File: src/rtl/edge_event_counter.sv
// Rising-edge event counter with saturation, registered threshold flag and a
// 4-phase snapshot handshake that lets a consumer read the count without tearing.
module edge_event_counter #(
  parameter int unsigned WIDTH        = 8,
  parameter int unsigned THRESHOLD    = 4,
  parameter bit          THRESHOLD_EN = 1'b1
) (
  input  logic             CLK,
  input  logic             RST_N,
  input  logic             I,
  input  logic             EN,
  input  logic             CLR,
  input  logic             RD_REQ,
  output logic             RD_ACK,
  output logic [WIDTH-1:0] Q,
  output logic             O,
  output logic             OVF
);

  localparam logic [WIDTH-1:0] CntMax    = '1;
  localparam logic [WIDTH-1:0] ThreshVal = WIDTH'(THRESHOLD);

  typedef enum logic [1:0] {StIdle, StAck, StWait} state_e;

  state_e           state_q, state_d;
  logic [WIDTH-1:0] cnt_q, cnt_d;
  logic [WIDTH-1:0] snap_q, snap_d;
  logic             i_prev_q;
  logic             ack_q, ack_d;
  logic             o_q, o_d;
  logic             ovf_q, ovf_d;
  logic             evt;

  assign evt = I & ~i_prev_q;

  always_comb begin
    cnt_d = cnt_q;
    ovf_d = ovf_q;
    if (CLR) begin
      // Clear wins over a coincident edge.
      cnt_d = '0;
      ovf_d = 1'b0;
    end else if (EN && evt) begin
      if (cnt_q != CntMax) begin
        cnt_d = cnt_q + 1'b1;
      end else begin
        ovf_d = 1'b1;
      end
    end
    o_d = THRESHOLD_EN && (cnt_d >= ThreshVal);
  end

  // Snapshot takes the pre-update count, so a same-cycle edge or clear is excluded.
  always_comb begin
    state_d = state_q;
    ack_d   = ack_q;
    snap_d  = snap_q;
    unique case (state_q)
      StIdle: begin
        if (RD_REQ) begin
          snap_d  = cnt_q;
          ack_d   = 1'b1;
          state_d = StAck;
        end
      end
      StAck: begin
        if (!RD_REQ) begin
          ack_d   = 1'b0;
          state_d = StWait;
        end
      end
      StWait: begin
        state_d = StIdle;
      end
      default: begin
        ack_d   = 1'b0;
        state_d = StIdle;
      end
    endcase
  end

  always_ff @(posedge CLK or negedge RST_N) begin
    if (!RST_N) begin
      state_q  <= StIdle;
      cnt_q    <= '0;
      snap_q   <= '0;
      i_prev_q <= 1'b0;
      ack_q    <= 1'b0;
      o_q      <= 1'b0;
      ovf_q    <= 1'b0;
    end else begin
      state_q  <= state_d;
      cnt_q    <= cnt_d;
      snap_q   <= snap_d;
      i_prev_q <= I;
      ack_q    <= ack_d;
      o_q      <= o_d;
      ovf_q    <= ovf_d;
    end
  end

  assign RD_ACK = ack_q;
  assign Q      = snap_q;
  assign O      = o_q;
  assign OVF    = ovf_q;

endmodule

File: config.mk
export PLATFORM = ihp-sg13g2
export DESIGN_NAME = edge_event_counter
export DESIGN_NICKNAME = d
export VERILOG_FILES = /design/src/rtl/edge_event_counter.sv
export SDC_FILE = /design/constraint.sdc
export NUM_CORES = 1
export LEC_CHECK = 0
export BUFFER_PORTS_ARGS = -buffer_cell sg13g2_buf_2
export CAP_MARGIN = 0
export CELL_PAD_IN_SITES_DETAIL_PLACEMENT = 1
export CELL_PAD_IN_SITES_GLOBAL_PLACEMENT = 1
export CORE_AREA = 25 25 88 91
export CTS_CLUSTER_SIZE = 8
export DETAILED_ROUTE_END_ITERATION = 6
export DIE_AREA = 0 0 113 116
export HOLD_SLACK_MARGIN = 0.1
export PLACE_DENSITY_LB_ADDON = 0.1
export SYNTH_ARGS = -nofsm -noshare
export SYNTH_HDL_FRONTEND = slang
export SYNTH_SLANG_ARGS = --single-unit
File: constraint.sdc
create_clock -name CLK -period 1.3 [get_ports CLK]
set_clock_uncertainty 0.1 [all_clocks]
set_input_delay 0.26 -clock CLK [delete_from_list [all_inputs] [get_ports CLK]]
set_output_delay 0.26 -clock CLK [all_outputs]
set_load 0.1 [all_outputs]
# == Word-level counts from Yosys, hierarchy flattened ==
# Index checks and enable logic that the tools add are counted.
# op_classes
mux,12
n_reduce_logical,7
n_eq_ne,6
add_sub_neg,1
magnitude_cmp,1
bitwise,3
# op_table
operator,n
8-bit two-way mux,3
"8-bit by 1-bit adder with 8-bit output, second input constant",1
"8-bit by 3-bit greater-or-equal comparator with 1-bit output, second input constant",1
"8-bit != test, second input constant",1
"2-bit != test, second input constant",3
2-bit AND reduction,3
1-bit two-way mux,5
2-bit two-way mux,2
2-bit case mux with 2 select lines,1
1-bit case mux with 3 select lines,1
3-bit AND reduction,1
"2-bit by 1-bit equality test with 1-bit output, second input constant",1
"2-bit equality test, second input constant",1
2-bit logical NOT,1
1-bit NOT,2
2-bit nonzero test,1
1-bit AND,1
1-bit logical AND,1
# word_totals
out_inout_bits,11
in_bits,6
wordCells,37
register_bits,22

# == Logic depth before layout (Yosys ltp) ==
# Gate-level depths: netlist of the first run.
# depth
depth_word,6
ltp_mapped,4
ltp_nobuf,4

# == Least setup slack after synthesis of the first run ==
# OpenSTA, ideal clock, no wires.
# synth_path
path_type,input to register
start,input port I
end,register cnt_q[6]
path_buffers,0
required_ps,1082
t_arrival_ps,821
setup_ps,118
stages,4
path_slack_ps,261
cell_sequence,nand3b_1 > nor4_2 > or2_1 > and3_1
# synth_via
elab_chain_len,4
# synth_lines
element,line_no,text
"start, declared",10,"input logic I,"
1-bit AND,34,assign evt = I & ~i_prev_q;
1-bit logical AND,43,end else if (EN && evt) begin
8-bit two-way mux,43,
8-bit two-way mux,39,if (CLR) begin
named net cnt_d[6],26,"logic [WIDTH-1:0] cnt_q, cnt_d;"
"end signal, assigned",93,cnt_q <= cnt_d;
"end, declared",26,
# The timed path passes the listed nets, and every way through them passes these cells.
# A chain may end at the register's enable or synchronous reset.

# == Worst setup path in the final report of the first run ==
# layout_path
start,input port RD_REQ
end,register snap_q[7] (netlist: Q[7])
# layout_via
elab_chain_len,1
# layout_lines
element,line_no,text
"start, declared",13,"input logic RD_REQ,"
2-bit AND reduction (no source line),--,
"end signal, assigned",94,snap_q <= snap_d;
"end, declared",27,"logic [WIDTH-1:0] snap_q, snap_d;"
# No other way between the ends.

==> out/results.txt, run 1 <==
Maximum clock rate: 784.0 MHz
Total CTS buffers: 5
Synthesis-stage register bit count: 22
Hold EP: OVF
Hold Crit Class: primary input to flip-flop
Top cells by area, synth: dfrbpq_1 (64%), mux2_1 (8.6%), a21oi_1 (4.8%), nor2b_1 (2.7%), nor3_1 (2.7%)
Tmin final: 1.275 ns
Clock sink total: 22
DPL Wire Length: 2195 um
Routed WL: 2811 um
Core Footprint: 4010 um^2
Crit end category: flip-flop
N_diodes: 0
Kind of start point of the critical path: primary input
Via count of the first global-routing pass: 690
I/O Buffers: 16
Share of layout cells above drive strength 1: 21.30%
Post-Syn Nets: 86
Die ar.: 13,110 um^2
Util after Layout: 48.33%
Synth area leader: dfrbpq_1
CP top delay family: buffers and inverters
Crit share post-route: 98.11%
Router iterations before antenna repair: 3
Max H-tree Level: 2
Num tapcells: 0
Die Y: 116 um
Final hold violations: 0
Top-area cell type share of the netlist area: 64.01%
Slew headroom: 90.42%
Worst Path Buf+Inv: 2
Pwr/cell area: 636.6 nW/um^2
Worst R2R Setup Slack: 0.21 ns
Root Driver: buf_2
Status: finished, final reports clean
Final Max Slew Viols: 0
RePlAce Congestion: 0.4783
TritonCTS clock tree: done
Post-Syn Instances: 80
Num rows: 17
GRT Total Usage: 3.319%
ANT nets after route: 0
P_leak: 130.3 nW
Ys flop type: dfrbpq_1
Crit Path Max Fanout: 8
Worst hold path cell count: 2
Via density: 5.944
RSZ-0062 raised after global routing: no
Clock slew at reported path FFs: 0.07 ns
Max Cap Viol: 0
Critical path, cell by cell: dlygate4sd3_1, buf_2, nor2b_1, and2_1, mux2_1
Crit-path max cell delay: 0.35 ns
First-pass GRT wire length: 4636 um
Required time of the critical path: 1.28 ns
Grt ovf: 0
Reg2Reg Depth: 4
Crit Path Class: primary input to flip-flop
Max clock buf depth: 2
Syn avg cell area: 21.05 um^2
Post-route setup TNS: 0 ns
Latest clock arrival within the worst-skew pair: 0.19 ns
Slowest CP cell: dlygate4sd3_1
Via count: 642
Worst R2R Start: cnt_q[1]
I/O pin count: 17
Critical Path AT: 1.25 ns
Max-fanout violation count: 0
Initial antenna violation count: 0
Maximum VDD drop: 0.001971 V
Synth top cells by count: dfrbpq_1 (22), a21oi_1 (9), mux2_1 (8)
DR iter-0 viols: 43
Die width: 113 um
DRC Markers: 0
Slew @ Worst Pin: 0.2401 ns
Reg-to-reg endpoint: cnt_q[6]
Fin nets: 114
Hold Path Origin: CLR
Yosys warns: 1
Library cells used by synthesis: 21
Count leader, synth: dfrbpq_1
Sequential cell area fraction in the yosys report: 64.01%
Area grow syn2layout: 15.09%
Finish-stage setup viols: 0
Largest net degree at the start of global routing: 9
Initial Utilization: 41.99%
Cell Area, Synth: 1684 um^2
Post-DR wirelength/cell: 26.03 um
Total power: 1.234 mW
==> layout by cell type, fill, tap and decap left out, drive strengths merged <==
cell type,synthesis,layout
nor2b,5,5
o21ai,1,1
and2,3,3
nand2,2,2
nor3,5,5
nor4,2,2
dlygate4sd3,0,2
nand3b,2,2
and3,3,3
a21oi,9,9
mux2,8,8
a22oi,1,1
dfrbpq,22,22
inv,4,6
or2,2,2
nor2,7,7
nand3,1,1
buf,2,26
nand4,1,1
==> how the worst max path moves through the flow <==
stage | to | cells after the start | start
finish | Q[7] | 5 | RD_REQ
global route | Q[7] | 5 | RD_REQ
CTS | Q[7] | 5 | RD_REQ
detailed placement | cnt_q[6] | 5 | I
global placement | cnt_q[6] | 5 | I
floorplan | cnt_q[6] | 4 | I
==> stage by stage <==
step	std cells	hold WS, ns	cell area, um^2	setup WS (ns)
after detailed placement	99	0.1479	1849	0.1079
after floorplan	80	0.1323	1684	0.2612
after global routing	108	0.1051	1938	0.004139
after global placement	99	0.1427	1849	0.1186
final	108	0.1196	1938	0.02451
after CTS	108	0.1142	1938	0.02280
==> report_power, final <==
part	switching, mW	total, mW	internal, mW
logic	0.0557	0.0833	0.0275
registers	0.00504	0.928	0.923
clock network	0.140	0.222	0.0816
total	0.201	1.23	1.03
==> state kept, by name, summed over array words and instances (netlist names) <==
| name | count |
|---|---|
| RD_ACK | 1 |
| OVF | 1 |
| O | 1 |
| cnt_q | 8 |
| i_prev_q | 1 |
| Q | 8 |
| state_q | 2 |
==> area by class of cell <==
class	count	area, um^2
Sequential cell	22	1078
Multi-Input combinational cell	52	567.9
Timing Repair Buffer	23	214.1
Inverter	4	21.77
Clock buffer	5	45.36
Clock inverter	2	10.89
Fill cell	254	2072
==> metal layers <==
| layer | track usage, % | wire, um | vias to the layer above | share of wire [%] |
|---|---|---|---|---|
| Metal5 | 0 | 0 | - | 0 |
| Metal1 | - | - | 348 | - |
| Metal3 | 5.291 | 1284 | 0 | 46 |
| Metal4 | 0 | 0 | 0 | 0 |
| Metal2 | 8.263 | 1526 | 294 | 54 |
==> timing repair <==
action	CTS	global route
endpoints found under the hold margin	2	0
setup buffers	0	0
hold buffers	2	0
gates resized for setup	0	0
==> cell families after synthesis <==
| group | share of synthesized area [%] |
|---|---|
| and+or+nand+nor | 19.07 |
| DFF | 64.01 |
| AOI/OAI and AO/OA | 6.032 |
| muxes | 8.621 |
| buffers and inverters | 2.263 |
No activity file was read; power rests on OpenSTA's default activity.
==> inputs of run 2 (changes only) <==
--- a/config.mk
+++ b/config.mk
@@ -10,6 +10,7 @@
 export CELL_PAD_IN_SITES_DETAIL_PLACEMENT = 1
 export CELL_PAD_IN_SITES_GLOBAL_PLACEMENT = 1
 export CORE_AREA = 25 25 88 91
+export CTS_BUF_LIST = sg13g2_buf_4
 export CTS_CLUSTER_SIZE = 8
 export DETAILED_ROUTE_END_ITERATION = 6
 export DIE_AREA = 0 0 113 116
==> out/results.txt, run 2 (synthesized netlist as in run 1, its figures left out) <==
Final hold violations: 0 (unchanged)
First-pass GRT wire length: 4723 um (was 4636 um)
Largest net degree at the start of global routing: 9 (unchanged)
Max Cap Viol: 0 (unchanged)
Area grow syn2layout: 16.70% (was 15.09%)
Post-CTS setup buffer count: 0 (unchanged)
Pwr/cell area: 664.3 nW/um^2 (was 636.6 nW/um^2)
Routed WL: 2867 um (was 2811 um)
Routed length on Metal4: 47 um (was 0 um)
Via count: 649 (was 642)
I/O pin count: 17 (unchanged)
Initial Utilization: 41.99% (unchanged)
RSZ-0062 raised after global routing: no (unchanged)
DP Worst Slack: 0.1079 ns (unchanged)
Worst R2R Setup Slack: 0.22 ns (was 0.21 ns)
Area occupied by multi-input gates: 567.9 um^2 (unchanged)
Final Max Slew Viols: 0 (unchanged)
Total CTS buffers: 5 (unchanged)
Fill count: 254 (unchanged)
Root Driver: buf_4 (was buf_2)
Most common cell after layout, fill and taps aside: dfrbpq_1 (unchanged)
Crit Path Class: flip-flop to flip-flop (was primary input to flip-flop)
Crit share post-route: 83.19% (was 98.11%)
Via density: 6.009 (was 5.944)
FF+latch area: 1078 um^2 (unchanged)
Crit Path Max Fanout: 6 (was 8)
Die Y: 116 um (unchanged)
Final Cell Area: 1965 um^2 (was 1938 um^2)
Resized cells post-CTS: 0 (unchanged)
Max H-tree Level: 2 (unchanged)
GRT Total Usage: 3.358% (was 3.319%)
Maximum clock rate: 924.7 MHz (was 784.0 MHz)
Initial antenna violation count: 0 (unchanged)
Total power: 1.305 mW (was 1.234 mW)
Metal3 WL: 1277 um (was 1284 um)
Net switching fraction of the power: 15.48% (was 16.28%)
Max clock buf depth: 2 (unchanged)
Maximum VDD drop: 0.003743 V (was 0.001971 V)
Hold Crit Class: primary input to flip-flop (unchanged)
Metal2 WL: 1542 um (was 1526 um)
Via count of the first global-routing pass: 687 (was 690)
Highest Signal Layer: Metal4 (was Metal3)
N_diodes: 0 (unchanged)
DPL Wire Length: 2195 um (unchanged)
Num rows: 17 (unchanged)
Max-fanout violation count: 0 (unchanged)
Fin nets: 114 (unchanged)
DR iter-0 viols: 43 (unchanged)
Switching power: 0.2021 mW (was 0.2009 mW)
Int Power: 1.103 mW (was 1.033 mW)
DRC Markers: 0 (unchanged)
Final hold slack: 0.1321 ns (was 0.1196 ns)
I/O Buffers: 16 (unchanged)
Share of layout cells above drive strength 1: 21.30% (unchanged)
TritonCTS clock tree: done (unchanged)
Slew headroom: 90.42% (about the same)
Clock slew at reported path FFs: 0.04 ns (was 0.07 ns)
RePlAce Congestion: 0.4783 (unchanged)
P_leak: 128.7 nW (was 130.3 nW)
Sequential share of power: 71.6% (was 75.3%)
Share of power burned in combinational logic: 6.4% (was 6.8%)
ANT nets after route: 0 (unchanged)
Clock Power Share: 22.0% (was 18.0%)
Core Footprint: 4010 um^2 (unchanged)
Commonest non-fill, non-tap cells in the layout: dfrbpq_1 (22), buf_2 (16), a21oi_1 (9), mux2_1 (8) (was dfrbpq_1 (22), buf_2 (21), a21oi_1 (9), mux2_1 (8))
Post-DR wirelength/cell: 26.55 um (was 26.03 um)
Finish-stage setup viols: 0 (unchanged)
Router iterations before antenna repair: 4 (was 3)
Clock sink total: 22 (unchanged)
Die width: 113 um (unchanged)
Status: finished, final reports clean (unchanged)
Latest clock arrival within the worst-skew pair: 0.18 ns (was 0.19 ns)
Cell Area, Placed: 1849 um^2 (unchanged)
Final WS setup: 0.2186 ns (was 0.02451 ns)
Die ar.: 13,110 um^2 (unchanged)
Critical Path AT: 1.05 ns (was 1.25 ns)
Post-route setup TNS: 0 ns (unchanged)
Grt ovf: 0 (unchanged)
Crit end category: flip-flop (unchanged)
Num tapcells: 0 (unchanged)
Required time of the critical path: 1.27 ns (was 1.28 ns)
Slew @ Worst Pin: 0.2402 ns (was 0.2401 ns)
Tmin final: 1.081 ns (was 1.275 ns)
Kind of start point of the critical path: flip-flop (was primary input)
run 2: changes by cell type in the layout (fill, tap and decap cells not counted):
cell	before	now
buf_2	21	16
buf_4	0	5
run 2: final timing paths:
path	cells after the start	start	end
setup / recovery	4	cnt_q[1]	cnt_q[4]
hold / removal	2	CLR	OVF
setup reg to reg	4	cnt_q[1]	cnt_q[4]
hold reg to reg	1	state_q[1]	state_q[1]
max in group asynchronous	2	RST_N	Q[0]
min in group asynchronous	2	RST_N	Q[6]
run 2: repair_timing:
action | in CTS | in global routing
hold endpoints to repair | 2 | 0
hold buffers | 2 | 0
endpoints found under the setup margin | 0 | 0
run 2: routing by layer:
metal   up-vias  track usage, %
Metal1      350               -
Metal2      287           8.474
Metal3       12           5.263
Metal4        0               0
Metal5        -               0
run 2: power groups by stage:
stage / Combinational [mW] / Clock [mW] / Sequential (mW)
after floorplan: 0.0255 / 0 / 0.974
after global placement: 0.0807 / 0 / 0.945
after CTS: 0.0849 / 0.303 / 0.934
final: 0.0835 / 0.287 / 0.934
after detailed placement: 0.0814 / 0 / 0.946
after global routing: 0.0901 / 0.332 / 0.934
run 2: worst max-delay path: stages, from the launching register on:
cell and delay, ns:
dfrbpq_1 0.24, nand3_1 0.18, nor3_1 0.24, and3_1 0.18, nor3_1 0.03
run 2: area by class of cell:
| class | count | share of cell area, % |
|---|---|---|
| inverter | 4 | 1.108 |
| timing repair buffer | 23 | 10.90 |
| clock buffer | 5 | 3.693 |
| sequential | 22 | 54.85 |
| clock inverter | 2 | 0.5540 |
| multi-input combinational | 52 | 28.90 |
run 2: stage by stage:
stage                     cells  util (%)
after global placement       99     46.11
after CTS                   108     49.00
after floorplan              80         -
final                       108     49.00
after detailed placement     99     46.11
after global routing        108     49.00
==> inputs of run 3 (changes only) <==
==> constraint.sdc (replaced) <==
create_clock -name CLK -period 1.1 [get_ports CLK]
set_clock_uncertainty 0.1 [all_clocks]
set_input_delay 0.22 -clock CLK [delete_from_list [all_inputs] [get_ports CLK]]
set_output_delay 0.22 -clock CLK [all_outputs]
set_load 0.1 [all_outputs]
==> out/results.txt, run 3 (synthesized netlist as in run 1, its figures left out) <==
Status: finished, final reports clean (unchanged)
I/O Buffers: 16 (unchanged)
Hold Crit Class: primary input to async pin (was primary input to flip-flop)
Latest clock arrival within the worst-skew pair: 0.19 ns (was 0.18 ns)
ANT nets after route: 0 (unchanged)
Initial Utilization: 41.99% (unchanged)
Post-route setup TNS: 0 ns (unchanged)
Area grow syn2layout: 24.14% (was 16.70%)
Die Y: 116 um (unchanged)
Tmin final: 1.002 ns (was 1.081 ns)
Required time of the critical path: 1.07 ns (was 1.27 ns)
Metal3 WL: 1269 um (was 1277 um)
Critical Path AT: 0.98 ns (was 1.05 ns)
Router iterations before antenna repair: 3 (was 4)
Die width: 113 um (unchanged)
Maximum clock rate: 997.8 MHz (was 924.7 MHz)
Inst Count DP: 109 (was 99)
Metal2 WL: 1591 um (was 1542 um)
Via count: 681 (was 649)
RSZ-0062 raised after global routing: no (unchanged)
Routed length on Metal4: 0 um (was 47 um)
Most common cell after layout, fill and taps aside: dfrbpq_1 (unchanged)
DR iter-0 viols: 10 (was 43)
Cell Count, Final, Fillers Out: 120 (was 108)
Clock slew at reported path FFs: 0.04 ns (about the same)
Crit Path Max Fanout: 4 (was 6)
GRT Total Usage: 3.350% (was 3.358%)
Total CTS buffers: 5 (unchanged)
Routed WL: 2861 um (was 2867 um)
Final Max Slew Viols: 0 (unchanged)
Slew @ Worst Pin: 0.2184 ns (was 0.2402 ns)
Maximum VDD drop: 0.004539 V (was 0.003743 V)
Max-fanout violation count: 0 (unchanged)
Max clock buf depth: 2 (unchanged)
Crit end category: flip-flop (unchanged)
Post-DR wirelength/cell: 23.84 um (was 26.55 um)
Reg2Reg Depth: 5 (was 4)
Max Cap Viol: 0 (unchanged)
DPL Wire Length: 2215 um (was 2195 um)
Finish-stage setup viols: 0 (unchanged)
DRC Markers: 0 (unchanged)
Crit Path Class: flip-flop to flip-flop (unchanged)
Share of layout cells above drive strength 1: 23.33% (was 21.30%)
Root Driver: buf_4 (unchanged)
Clock sink total: 22 (unchanged)
Num tapcells: 0 (unchanged)
First-pass GRT wire length: 4730 um (was 4723 um)
Final Cell Area: 2090 um^2 (was 1965 um^2)
Crit share post-route: 91.11% (was 83.19%)
TritonCTS clock tree: done (unchanged)
Num rows: 17 (unchanged)
P_leak: 117.9 nW (was 128.7 nW)
Kind of start point of the critical path: flip-flop (unchanged)
Largest net degree at the start of global routing: 9 (unchanged)
Via density: 5.675 (was 6.009)
Core Footprint: 4010 um^2 (unchanged)
Fill count: 267 (was 254)
Commonest non-fill, non-tap cells in the layout: dfrbpq_1 (21), buf_2 (18), buf_1 (12), a21oi_1 (9), mux2_1 (8) (was dfrbpq_1 (22), buf_2 (16), a21oi_1 (9), mux2_1 (8))
Via count of the first global-routing pass: 783 (was 687)
Initial antenna violation count: 0 (unchanged)
Die ar.: 13,110 um^2 (unchanged)
Pwr/cell area: 743.3 nW/um^2 (was 664.3 nW/um^2)
Max H-tree Level: 2 (unchanged)
Grt ovf: 0 (unchanged)
I/O pin count: 17 (unchanged)
Slew headroom: 91.29% (was 90.42%)
Cell Area, Placed: 1949 um^2 (was 1849 um^2)
Fin nets: 126 (was 114)
Final hold violations: 0 (unchanged)
RePlAce Congestion: 0.4782 (was 0.4783)
N_diodes: 0 (unchanged)
==> run 3: changes by cell type in the layout (fill, tap and decap cells not counted), sizes merged <==
cell	delta
dlygate4sd3	+1
buf	+11
==> run 3: final cells by class <==
type,instances,area [um^2],share of cell area (%)
sequential,22,1080,51.65
multi-input combinational,52,567.9,27.17
timing repair buffer,35,337.5,16.15
clock buffer,5,72.58,3.472
inverter,4,21.77,1.042
clock inverter,2,10.89,0.5208
==> run 3: repair_timing <==
item	in CTS	in global routing
resized for setup	0	1
setup buffers	0	1
hold endpoints to repair	4	0
setup endpoints to repair	0	1
hold buffers	3	0
==> run 3: path summary, 6_finish.rpt <==
check	endpoint	from	slack (ns)
worst max-delay path	cnt_q[6]	i_prev_q	0.1
worst min-delay path	Q[6]	RST_N	0.13
worst max register to register	cnt_q[6]	i_prev_q	0.1
max in group asynchronous	OVF	RST_N	0.53
worst min register to register	state_q[1]	state_q[1]	0.16
min in group CLK	state_q[1]	state_q[1]	0.16
==> run 3: metal layers <==
| layer | vias up | share of wire (%) | GRT usage, % |
|---|---|---|---|
| Metal5 | - | 0 | 0 |
| Metal4 | 0 | 0 | 0 |
| Metal3 | 0 | 44 | 5.571 |
| Metal2 | 305 | 56 | 8.052 |
| Metal1 | 376 | - | - |
==> run 3: through the flow <==
stage / power (mW) / util, % / setup WS (ns) / hold slack, ns
5_1_grt: 1.610 / 52.13 / 0.01333 / 0.1325
3_5_place_dp: 1.221 / 48.60 / 0.003598 / 0.1522
4_1_cts: 1.572 / 51.90 / 0.07666 / 0.1335
6_report: 1.554 / 52.13 / 0.09783 / 0.1347
3_3_place_gp: 1.220 / 48.60 / 0.03398 / 0.1441
2_1_floorplan: 1.181 / - / 0.1012 / 0.1323
==> run 3: power by group <==
part	internal [mW]	switching, mW
Combinational	0.0411	0.0675
Sequential	1.10	0.00540
Clock	0.173	0.168
==> run 3: critical path, stage by stage, from the launching register on <==
cell and delay [ns]:
dfrbpq_1 0.18, nand3b_1 0.10, buf_4 0.10, nor4_2 0.18, or2_1 0.12, and3_1 0.11
